--- src/rtl/ex_hazard_stall_unit.sv ---
// Hazard controller fed by the EX-stage control registers: load-use bubbles,
// taken-branch flushes and a multi-cycle mul/div wait with a saturating stall counter.
module ex_hazard_stall_unit #(
  parameter int unsigned RegAddrBits  = 5,
  parameter int unsigned MulDivCycles = 32,
  parameter int unsigned StatBits     = 16
) (
  input  logic                   clock_i,
  input  logic                   reset_i,
  input  logic                   clock_enable_i,
  input  logic                   tick_i,
  input  logic [RegAddrBits-1:0] id_rs1_i,
  input  logic [RegAddrBits-1:0] id_rs2_i,
  input  logic                   id_uses_rs1_i,
  input  logic                   id_uses_rs2_i,
  input  logic                   ex_reg_write_i,
  input  logic                   ex_mem_read_i,
  input  logic [RegAddrBits-1:0] ex_rd_i,
  input  logic                   ex_mul_div_start_i,
  input  logic                   ex_branch_taken_i,
  output logic                   stall_pc_o,
  output logic                   stall_if_id_o,
  output logic                   stall_id_ex_o,
  output logic                   flush_if_id_o,
  output logic                   flush_id_ex_o,
  output logic                   mul_div_busy_o,
  output logic [StatBits-1:0]    load_use_stalls_o
);

  typedef enum logic {
    RUN         = 1'b0,
    MULDIV_WAIT = 1'b1
  } state_e;

  // The start cycle is itself a stall, so the counter covers the remaining cycles.
  localparam logic [7:0]          CntLoad = 8'(MulDivCycles - 1);
  localparam logic [StatBits-1:0] StatMax = '1;

  generate
    if (MulDivCycles < 1 || MulDivCycles > 255) begin : g_bad_muldiv_cycles
      $error("MulDivCycles must lie in 1..255");
    end
  endgenerate

  state_e              state_q, state_d;
  logic [7:0]          cnt_q, cnt_d;
  logic [StatBits-1:0] lu_stalls_q, lu_stalls_d;

  logic advance;
  logic rs1_hit, rs2_hit, load_use;
  logic stall_pc, stall_if_id, stall_id_ex, flush_if_id, flush_id_ex, busy;

  assign advance  = clock_enable_i & tick_i;
  assign rs1_hit  = id_uses_rs1_i & (id_rs1_i == ex_rd_i);
  assign rs2_hit  = id_uses_rs2_i & (id_rs2_i == ex_rd_i);
  assign load_use = ex_reg_write_i & ex_mem_read_i & (ex_rd_i != '0) & (rs1_hit | rs2_hit);

  always_comb begin
    state_d     = state_q;
    cnt_d       = cnt_q;
    lu_stalls_d = lu_stalls_q;
    stall_pc    = 1'b0;
    stall_if_id = 1'b0;
    stall_id_ex = 1'b0;
    flush_if_id = 1'b0;
    flush_id_ex = 1'b0;
    busy        = 1'b0;

    case (state_q)
      RUN: begin
        if (ex_branch_taken_i) begin
          flush_if_id = 1'b1;
          flush_id_ex = 1'b1;
        end else if (ex_mul_div_start_i) begin
          stall_pc    = 1'b1;
          stall_if_id = 1'b1;
          stall_id_ex = 1'b1;
          state_d     = MULDIV_WAIT;
          cnt_d       = CntLoad;
        end else if (load_use) begin
          stall_pc    = 1'b1;
          stall_if_id = 1'b1;
          flush_id_ex = 1'b1;
          if (lu_stalls_q != StatMax) begin
            lu_stalls_d = lu_stalls_q + StatBits'(1);
          end
        end
      end

      MULDIV_WAIT: begin
        busy = 1'b1;
        if (cnt_q != 8'd0) begin
          stall_pc    = 1'b1;
          stall_if_id = 1'b1;
          stall_id_ex = 1'b1;
          cnt_d       = cnt_q - 8'd1;
        end else begin
          state_d = RUN;
        end
      end

      default: state_d = RUN;
    endcase
  end

  always_ff @(posedge clock_i or posedge reset_i) begin
    if (reset_i) begin
      state_q     <= RUN;
      cnt_q       <= 8'd0;
      lu_stalls_q <= '0;
    end else if (advance) begin
      state_q     <= state_d;
      cnt_q       <= cnt_d;
      lu_stalls_q <= lu_stalls_d;
    end
  end

  // Mask while reset is held so stalls drop in the same cycle reset rises.
  assign stall_pc_o        = stall_pc    & ~reset_i;
  assign stall_if_id_o     = stall_if_id & ~reset_i;
  assign stall_id_ex_o     = stall_id_ex & ~reset_i;
  assign flush_if_id_o     = flush_if_id & ~reset_i;
  assign flush_id_ex_o     = flush_id_ex & ~reset_i;
  assign mul_div_busy_o    = busy        & ~reset_i;
  assign load_use_stalls_o = lu_stalls_q;

endmodule

--- config.mk ---
export PLATFORM = ihp-sg13g2
export DESIGN_NAME = ex_hazard_stall_unit
export DESIGN_NICKNAME = d
export VERILOG_FILES = /design/src/rtl/ex_hazard_stall_unit.sv
export SDC_FILE = /design/constraint.sdc
export NUM_CORES = 1
export LEC_CHECK = 0
export BUFFER_PORTS_ARGS = -buffer_cell sg13g2_buf_2
export CORE_UTILIZATION = 25
export CTS_CLUSTER_SIZE = 6
export DETAILED_ROUTE_END_ITERATION = 12
export HOLD_SLACK_MARGIN = 0.1
export PLACE_DENSITY = 0.51
export RECOVER_POWER = 50
export SLEW_MARGIN = 0
export SYNTH_ARGS = -nofsm -noshare
export SYNTH_HDL_FRONTEND = slang
export SYNTH_SLANG_ARGS = --single-unit
--- constraint.sdc ---
create_clock -name clock_i -period 2.3 [get_ports clock_i]
set_input_delay 0.115 -clock clock_i [delete_from_list [all_inputs] [get_ports clock_i]]
set_output_delay 0.115 -clock clock_i [all_outputs]
set_load 0.02 [all_outputs]
==> run metrics, run 1 <==
Chip Width=about 140 um; RSZ-0062 raised after global routing=no; CTS root buffer=buf_4; Post-Syn Area=2830 sq um; worst IR drop on VDD=1690 uV; final WL=between 5000 and 6000 um; Initial Utilization=between 20% and 30%; Metal3 Wirelength=approximately 2200 um; CP max FO=8; Tot GR Track Use=between 3 and 4%; Syn Nets=195; synth warn=1; CTS tree=done; CTS Buf Count=5; first-pass GRT wire length=~8700 um; number of fill cells=around 750; crit-path max cell delay=between 0.3 and 0.4 ns; Metal3 usage=just over 6%; hold buffers post-CTS=0; Layout area overhead=15.5%; max-fanout violation count=0; Main synth FF type=dfrbpq_1; share of layout cells above drive strength 1=22.1%; PD cells=a little under 300 nW/um^2; P_leak=roughly 480 nW; largest net degree at the start of global routing=9; Vias/cell=5.72; die height=between 100 and 150 um; max cap viols=0; worst path cell trace=or4_2 > nor4_2 > a21o_2 > nor2b_1 > a221oi_1 > buf_2; H-tree Lvls=2; Reg clk slew, reported paths=roughly 0.050 ns; critical path type=flop to primary output; post-synthesis average cell area=around 17 sq um; Min Clock Period, post-route=1.59 ns; number of setup buffers added after CTS=0; GPL Wtd Cong=between 0.5 and 0.6; fin nets=250; gr busiest metal=Metal2; Synth Instances=170; final max-slew violation count=0; outcome=finished, final reports clean; fin crit share=a little under 70%; max_slew headroom=86.1%; cell area after layout=3270 sq um; Worst Path Required=about 2.2 ns; count of cell types in the netlist=31; maximum operating frequency=roughly 630 MHz; final setup TNS=0 ns; Pre-antenna DRT Iters=4; # setup viols final=0; Worst Tran Pin Value=approximately 0.35 ns; vias in the first global route=1418; core box area=10800 sq um; Metal4 Wirelength=65 um; register area share after synthesis=~43%; Area after DPL=3210 sq um; Tapcells=0; Die ar.=20000 sq um; WHS=about 0.26 ns; initial DRC count=59; Metal2 WL=a little over 3000 um; routed len/inst=23.5 um; I/O Pins=47; Metal2 usage=between 9 and 10%; Worst Setup Start Kind=flop; post-CTS sizing=0; antenna violations before repair=0; Final Hold Vio Count=0; CP endpoint kind=primary output; DR vias=1293; Max Root-Sink Buffers=2; HP Class=input port to flop; Metal4 Usage GRT=0%; antenna-violating nets left=0; n_diodes=0; DRC viols=0; Data arrival, critical path=roughly 1.5 ns; Worst path slowest cell=or4_2; Yosys reg bits=25; post-DP HPWL=roughly 4400 um; IO buf count=between 40 and 50; Final Skew=0.00616 ns; FP Rows=27; Skew-Pair Late Insertion Delay=about 0.20 ns; grt total ovfl=0; clk sinks=25
==> power by group <==
| group | internal [W] | switching (W) |
|---|---|---|
| Sequential | 0.000615 | 0.0000246 |
| Combinational | 0.0000557 | 0.0000714 |
| Clock | 0.0000843 | 0.0000957 |
==> worst paths after layout <==
kind | start | end | slack, ns | cells after the start
setup / recovery | cnt_q[0] | stall_if_id_o | 0.71 | 6
hold / removal | clock_enable_i | state_q | 0.26 | 3
setup reg to reg | cnt_q[0] | cnt_q[5] | 0.88 | 6
hold reg to reg | cnt_q[7] | cnt_q[7] | 0.29 | 2
max in group asynchronous | reset_i | load_use_stalls_o[7] | 1.50 | 4
min in group asynchronous | reset_i | cnt_q[7] | 0.29 | 2
==> synth_stat cells, types with 3 or more instances <==
cell,number,share of area [%]
a21o_1,4,1.8
a21oi_1,9,2.9
a22oi_1,4,1.5
and2_1,4,1.3
buf_4,5,2.6
dfrbpq_1,25,43
inv_1,15,2.9
nand2_1,11,2.8
nand2b_1,7,2.2
nand3_1,5,1.6
nand4_1,5,1.9
nor2_1,7,1.8
nor3_1,9,2.9
nor4_1,7,2.7
nor4_2,8,6.2
o21ai_1,3,0.96
xnor2_1,6,3.1
xor2_1,18,9.2
==> routing by layer <==
layer | part of all wire, % | up-vias
Metal2 | 57 | 568
Metal5 | 0 | -
Metal1 | - | 717
Metal4 | 1.2 | 0
Metal3 | 41 | 8
==> layout make-up <==
cell class / instances / area, sq um / share of cell area (%)
Clock buffer: 5 / 72.6 / 2.22
Clock inverter: 3 / 16.3 / 0.500
Inverter: 15 / 81.6 / 2.50
Multi-Input combinational cell: 123 / 1420 / 43.4
Sequential cell: 25 / 1220 / 37.5
Timing Repair Buffer: 55 / 452 / 13.8
==> registers in the layout (all words and copies together), names as in the netlist <==
name and flops:
state_q 1, cnt_q 8, load_use_stalls_o 16
==> through the flow <==
step | setup slack (ns) | power, W | instances | utilization [%]
6_report | 0.714 | 0.000947 | 226 | 30.2
5_1_grt | 0.559 | 0.000989 | 226 | 30.2
4_1_cts | 0.687 | 0.000955 | 226 | 30.5
3_5_place_dp | 0.810 | 0.000777 | 218 | 29.6
3_3_place_gp | 0.858 | 0.000775 | 218 | 29.6
2_1_floorplan | 0.984 | 0.000733 | 170 | -
==> kinds of logic after synthesis <==
group	count (synthesis)	synth area share, %
and+or+nand+nor	73	27.5
DFF	25	43.3
xor gates and xnor gates	24	12.3
buffers and inverters	22	6.54
AOI/OAI and AO/OA	25	9.75
muxes	1	0.641
==> worst max-delay path: cells and delay by family (launching register included) <==
family | cells | cell delay, ns
AOI/OAI and AO/OA | 2 | 0.28
buffers and inverters | 1 | 0.13
DFF | 1 | 0.24
and+or+nand+nor | 3 | 0.61
==> cells in the final DEF, fill, tap and decap left out, types with 2 or more instances in the layout <==
cell type,n
nor2b_1,2
a22oi_1,4
nand3_1,5
xnor2_1,6
nand2b_1,7
nor4_2,8
xor2_1,18
inv_1,18
buf_1,26
dfrbpq_1,25
nor2_1,7
nor3_1,9
nand4_1,5
nor4_1,7
nand2_1,11
a21oi_1,9
or2_1,2
nor2_2,2
a21oi_2,2
a21o_1,4
and2_1,4
buf_2,29
a221oi_1,2
buf_4,5
o21ai_1,3
Note: power is estimated with default switching activity, not from simulation.
==> inputs of run 2 (changes only) <==
- PLACE_DENSITY: 0.51 -> 0.53
- clock period: 2.3 -> 1.4 ns (I/O delays scaled with it)
==> run 2 against run 1 <==
  * Design area increased by 4.8%
  * Critical path depth increased by 1
  * Clock power increased by 66%
  * First-iteration DRC count increased by 6.8%
  * Final cell count increased by 5.8%
  * Setup slack got worse by 0.66 ns
  * Register-to-register slack got worse by 0.79 ns
  * Combinational power increased by 92%
  * Clock-buffer cell count unchanged
  * Via count increased by 4.5%
  * Critical endpoint is now stall_id_ex_o
==> run metrics, run 2 (synthesis results as in run 1) <==
outcome=finished, final reports clean; logic gate share of total power=15.4% (+2.0 points); max-fanout violation count=0 (unchanged); initial DRC count=63 (+6.8%); Area after DPL=3290 sq um (+2.4%); R2R Path Start=cnt_q[3]; Tapcells=0 (unchanged); IO buf count=46 (unchanged); CTS Buf Count=5 (unchanged); cell area after layout=3420 sq um (+4.8%); Vias/cell=5.65 (-1.2%); I/O Pins=47 (unchanged); CTS root buffer=buf_4; Reg2Reg Depth=8 (+2); max_slew headroom=87.4% (+1.3 points); Worst Setup Start Kind=flop; Clk pwr share=18.8% (-0.3 points); sw power=0.000325 W (+70%); FP Rows=27 (unchanged); critical path type=flop to primary output; post-layout util=31.6% (+1.4 points); r2r endpoint=cnt_q[3]; Min Clock Period, post-route=1.35 ns; max reg flops=16 (unchanged); Max Root-Sink Buffers=2 (unchanged); final setup TNS=0 ns (unchanged); Final Hold Vio Count=0 (unchanged); number of fill cells=747 (+0.13%); Worst Path Required=1.33 ns (-0.85 ns); max cap viols=0 (unchanged); maximum operating frequency=roughly 740 MHz; Die ar.=20000 sq um (unchanged); CP max FO=3 (-5); antenna violations before repair=0 (unchanged); Worst R2R Setup Slack=0.09 ns (-0.79 ns); Worst Tran Pin Value=0.315 ns (-0.0336 ns); Chip Width=141 um (unchanged); fin nets=263 (+5.2%); most frequent cells in the layout=37 x buf_2, 29 x buf_1, 22 x dfrbpq_1; worst IR drop on VDD=2830 uV (+68%); RSZ-0062 raised after global routing=yes; largest net degree at the start of global routing=9 (unchanged); Data arrival, critical path=1.28 ns (-0.19 ns); CTS tree=done; Layout area overhead=21.0%; final max-slew violation count=0 (unchanged); vias in the first global route=1461 (+3.0%); Tot GR Track Use=4.01% (+0.18 points); most common cell after layout, fill and taps aside=buf_2; Reg clk slew, reported paths=0.05 ns (about the same); internal power=0.00126 W (+67%); Sw Ratio=20.5% (+0.27 points); final WL=5710 um (+7.4%); share of layout cells above drive strength 1=27.2% (+5.1 points); clk sinks=25 (unchanged); Pwr Total=0.00159 W (+67%); post-DP HPWL=4540 um (+3.7%); GPL Wtd Cong=0.484 (-4.3%); Pre-antenna DRT Iters=4 (unchanged); routed len/inst=23.9 um (+1.5%); Non-Filler Instances=239 (+5.8%); hold buffers post-CTS=0 (unchanged); Initial Utilization=26.1% (unchanged); first-pass GRT wire length=9020 um (+3.5%); Flop pwr share=65.9% (-1.6 points); HP Class=input port to flop; Skew-Pair Late Insertion Delay=0.20 ns (about the same); antenna-violating nets left=0 (unchanged); # setup viols final=0 (unchanged); H-tree Lvls=2 (unchanged); DR vias=1351 (+4.5%); die height=141 um (unchanged); grt total ovfl=0 (unchanged); fin crit share=a little over nine tenths; PD cells=463 nW/um^2 (+60%); placed cells=223 (+2.3%); CP endpoint kind=primary output; core box area=10800 sq um (unchanged); Setup crit end=stall_id_ex_o; Final Skew=0.00490 ns (-0.00126 ns); P_leak=472 nW (-1.9%); Setup crit start=cnt_q[3]; n_diodes=0 (unchanged); DRC viols=0 (unchanged)
## run 2: timing repair
action	4_1_cts	5_1_grt
gates resized for setup	0	5
setup buffers	5	3
pin swaps	3	3
setup endpoints to repair	2	8
gates cloned	0	0
## run 2: metal layers
layer / vias to the layer above / GRT usage [%] / routed length, um
Metal1: 746 / - / -
Metal2: 592 / 10.3 / 3320
Metal3: 13 / 6.19 / 2330
Metal4: 0 / 0 / 58
Metal5: - / 0 / 0
## run 2: area by class of cell
type                       count  area (sq um)  area share [%]
clock inverter                 3          16.3           0.477
sequential                    25          1230            35.9
multi-input combinational    123          1430            41.7
clock buffer                   5          72.6            2.12
inverter                      15          81.6            2.39
timing repair buffer          68           593            17.3
## run 2: worst min-delay path by stage
stage	start	end	slack, ns	cells past startpoint
6_report	clock_enable_i	state_q	0.20	3
3_5_place_dp	cnt_q[7]	cnt_q[7]	0.28	2
5_1_grt	clock_enable_i	state_q	0.20	3
3_3_place_gp	cnt_q[7]	cnt_q[7]	0.27	2
2_1_floorplan	reset_i	mul_div_busy_o	0.20	1
4_1_cts	clock_enable_i	state_q	0.19	3
## run 2: power groups by stage
stage | combinational (W) | clock (W) | sequential (W)
2_1_floorplan | 0.000151 | 0 | 0.00105
3_3_place_gp | 0.000232 | 0 | 0.00105
3_5_place_dp | 0.000235 | 0 | 0.00105
4_1_cts | 0.000240 | 0.000308 | 0.00104
5_1_grt | 0.000273 | 0.000342 | 0.00105
6_report | 0.000244 | 0.000298 | 0.00104
## run 2: critical path: stages, from the launching register on
cell and delay (ns):
dfrbpq_2 0.20, or4_2 0.26, nor4_2 0.14, a21o_2 0.16, buf_1 0.07, buf_1 0.10
a21oi_2 0.07, buf_2 0.10
## run 2: metrics by stage
| step | hold slack [ns] | worst slack, ns |
|---|---|---|
| after floorplan | 0.196 | 0.129 |
| after global placement | 0.272 | 0.135 |
| after detailed placement | 0.276 | 0.103 |
| after CTS | 0.194 | 0.0237 |
| after global routing | 0.200 | -0.00902 |
| final | 0.202 | 0.0503 |
==> inputs of run 3 (changes only) <==
- CORE_UTILIZATION: 25 -> 35
- PLACE_DENSITY: 0.53 -> 0.67
- SETUP_SLACK_MARGIN: not set -> 0.2
==> run 3 against run 2 <==
  * Routed wire length barely moved
  * Worst hold slack worse by 0.0021 ns
  * Register-to-register slack better by 0.12 ns
  * First-iteration DRC count increased by 83%
  * Combinational power increased by 9.0%
  * Design area up 3.6%
  * Total power rose by 1.2%
  * Utilization increased by 14 points
  * Global-route usage increased by 0.91 points
  * Critical endpoint is now stall_if_id_o
  * Largest cell class unchanged
  * Largest power group unchanged
  * Highest routed layer unchanged
==> run metrics, run 3 (synthesis results as in run 1) <==
outcome=finished, final reports clean; vias in the first global route=1415 (-3.1%); Data arrival, critical path=1.25 ns (-0.03 ns); Worst Setup Start Kind=flop; P_leak=277 nW (-41%); most frequent cells in the layout=40 x buf_1, 34 x buf_2, 21 x dfrbpq_1; CP delay by family, top=simple AND/OR/NAND/NOR gates; number of fill cells=493 (-34%); GPL Wtd Cong=0.511 (+5.5%); core box area=7760 sq um (-28%); post-DP HPWL=4400 um (-3.2%); final max-slew violation count=0 (unchanged); Die ar.=15600 sq um (-22%); # setup viols final=0 (unchanged); grt total ovfl=0 (unchanged); Non-Filler Instances=248 (+3.8%); CTS tree=done; final WL=5710 um (about the same); Final Skew=0.00417 ns (-0.000730 ns); post-layout util=45.7% (+14 points); max-fanout violation count=0 (unchanged); routed len/inst=23.0 um (-3.5%); internal power=0.00127 W (+0.53%); Sw Ratio=21.1% (+0.57 points); worst path cell trace=or4_2 > nor4_2 > a21o_2 > nor2b_2 > a221oi_1 > buf_2; n_diodes=0 (unchanged); clk sinks=25 (unchanged); Layout area overhead=25.3%; H-tree Lvls=2 (unchanged); DRC viols=0 (unchanged); share of layout cells above drive strength 1=29.8% (+2.6 points); Initial Utilization=36.4% (+10 points); IO buf count=46 (unchanged); initial DRC count=115 (+83%); Worst Tran Pin Value=0.232 ns (-0.0835 ns); FP Rows=23 (-15%); fin crit share=94.1% (-2.3 points); max reg flops=16 (unchanged); crit-path max cell delay=0.25 ns (about the same); die height=125 um (-12%); Reg clk slew, reported paths=0.05 ns (about the same); most common cell after layout, fill and taps aside=buf_1; I/O Pins=47 (unchanged); placed cells=224 (+0.45%); max_slew headroom=90.7% (+3.3 points); largest net degree at the start of global routing=9 (unchanged); final setup TNS=0 ns (unchanged); Worst path slowest cell=or4_2; RSZ-0062 raised after global routing=yes; Skew-Pair Late Insertion Delay=0.20 ns (about the same); critical path type=flop to primary output; first-pass GRT wire length=8650 um (-4.1%); Buf/Inv on CP=1 (-2); Tapcells=0 (unchanged); CP max FO=3 (unchanged); max cap viols=0 (unchanged); DR vias=1404 (+3.9%); Pre-antenna DRT Iters=4 (unchanged); logic gate share of total power=16.6% (+1.2 points); PD cells=453 nW/um^2 (-2.3%); CTS Buf Count=5 (unchanged); Final Hold Vio Count=0 (unchanged); fin nets=272 (+3.4%); WHS=0.200 ns (-0.00211 ns); Min Clock Period, post-route=1.32 ns (-0.0328 ns); Max Root-Sink Buffers=2 (unchanged); CP endpoint kind=primary output; Vias/cell=5.66 (+0.15%); Tot GR Track Use=4.92% (+0.91 points); Clk pwr share=18.3% (-0.5 points); maximum operating frequency=759 MHz (+2.5%); CTS root buffer=buf_4; Flop pwr share=65.1% (-0.8 points); antenna violations before repair=0 (unchanged); sw power=0.000339 W (+4.1%); antenna-violating nets left=0 (unchanged); worst IR drop on VDD=2050 uV (-27%); Worst Path Required=1.33 ns (about the same); Chip Width=125 um (-12%); HP Class=input port to flop
run 3: changes by cell type in the layout (fill, tap and decap cells not counted), sizes merged:
cell | previous run | this run
buf | 73 | 82
run 3: worst reg2reg max path: stages, from the launching register on:
cell,delay [ns]
dfrbpq_2,0.19
or4_2,0.25
nor4_2,0.13
a21o_2,0.16
buf_1,0.07
buf_1,0.07
nor2_2,0.09
a21o_1,0.12
run 3: repair_timing:
action                                  in CTS  in global routing
setup buffers                                6                 10
gates resized for setup                      1                 18
hold buffers                                 0                  0
pin swaps                                    6                  8
endpoints found under the setup margin      13                 27
run 3: area by class of cell:
type	instances	area [sq um]	area share, %
repair buffers	77	642	18.1
flip-flops and latches	25	1230	34.7
inverters	15	81.6	2.30
clock inverters	3	16.3	0.461
clock buffers	5	72.6	2.05
multi-input cells	123	1500	42.3
run 3: worst paths after layout:
check                      cells after the start                    end                  start  slack [ns]
setup / recovery                               6          stall_if_id_o               cnt_q[3]        0.08
hold / removal                                 3                state_q         clock_enable_i        0.20
setup reg to reg                               7               cnt_q[5]               cnt_q[3]        0.21
hold reg to reg                                1  load_use_stalls_o[10]  load_use_stalls_o[10]        0.29
max in group asynchronous                      4   load_use_stalls_o[5]                reset_i        0.76
min in group asynchronous                      3                state_q                reset_i        0.34
run 3: metrics by stage:
step | power, W | setup slack, ns | cell area [sq um]
2_1_floorplan | 0.00121 | 0.148 | 2830
3_3_place_gp | 0.00128 | 0.175 | 3260
3_5_place_dp | 0.00129 | 0.127 | 3260
4_1_cts | 0.00158 | 0.0838 | 3400
5_1_grt | 0.00167 | 0.00470 | 3550
6_report | 0.00161 | 0.0831 | 3550
run 3: per-layer routing:
layer	routed length (um)	track usage (%)
Metal2	3200	12.6
Metal4	102	0
Metal5	0	0
Metal3	2410	7.65
run 3: power by group through the flow:
stage                     registers (W)  clock network (W)  logic (W)
after detailed placement        0.00106                  0   0.000231
after global routing            0.00105           0.000324   0.000295
final                           0.00105           0.000294   0.000266
after CTS                       0.00104           0.000298   0.000239
after global placement          0.00106                  0   0.000227
after floorplan                 0.00106                  0   0.000152
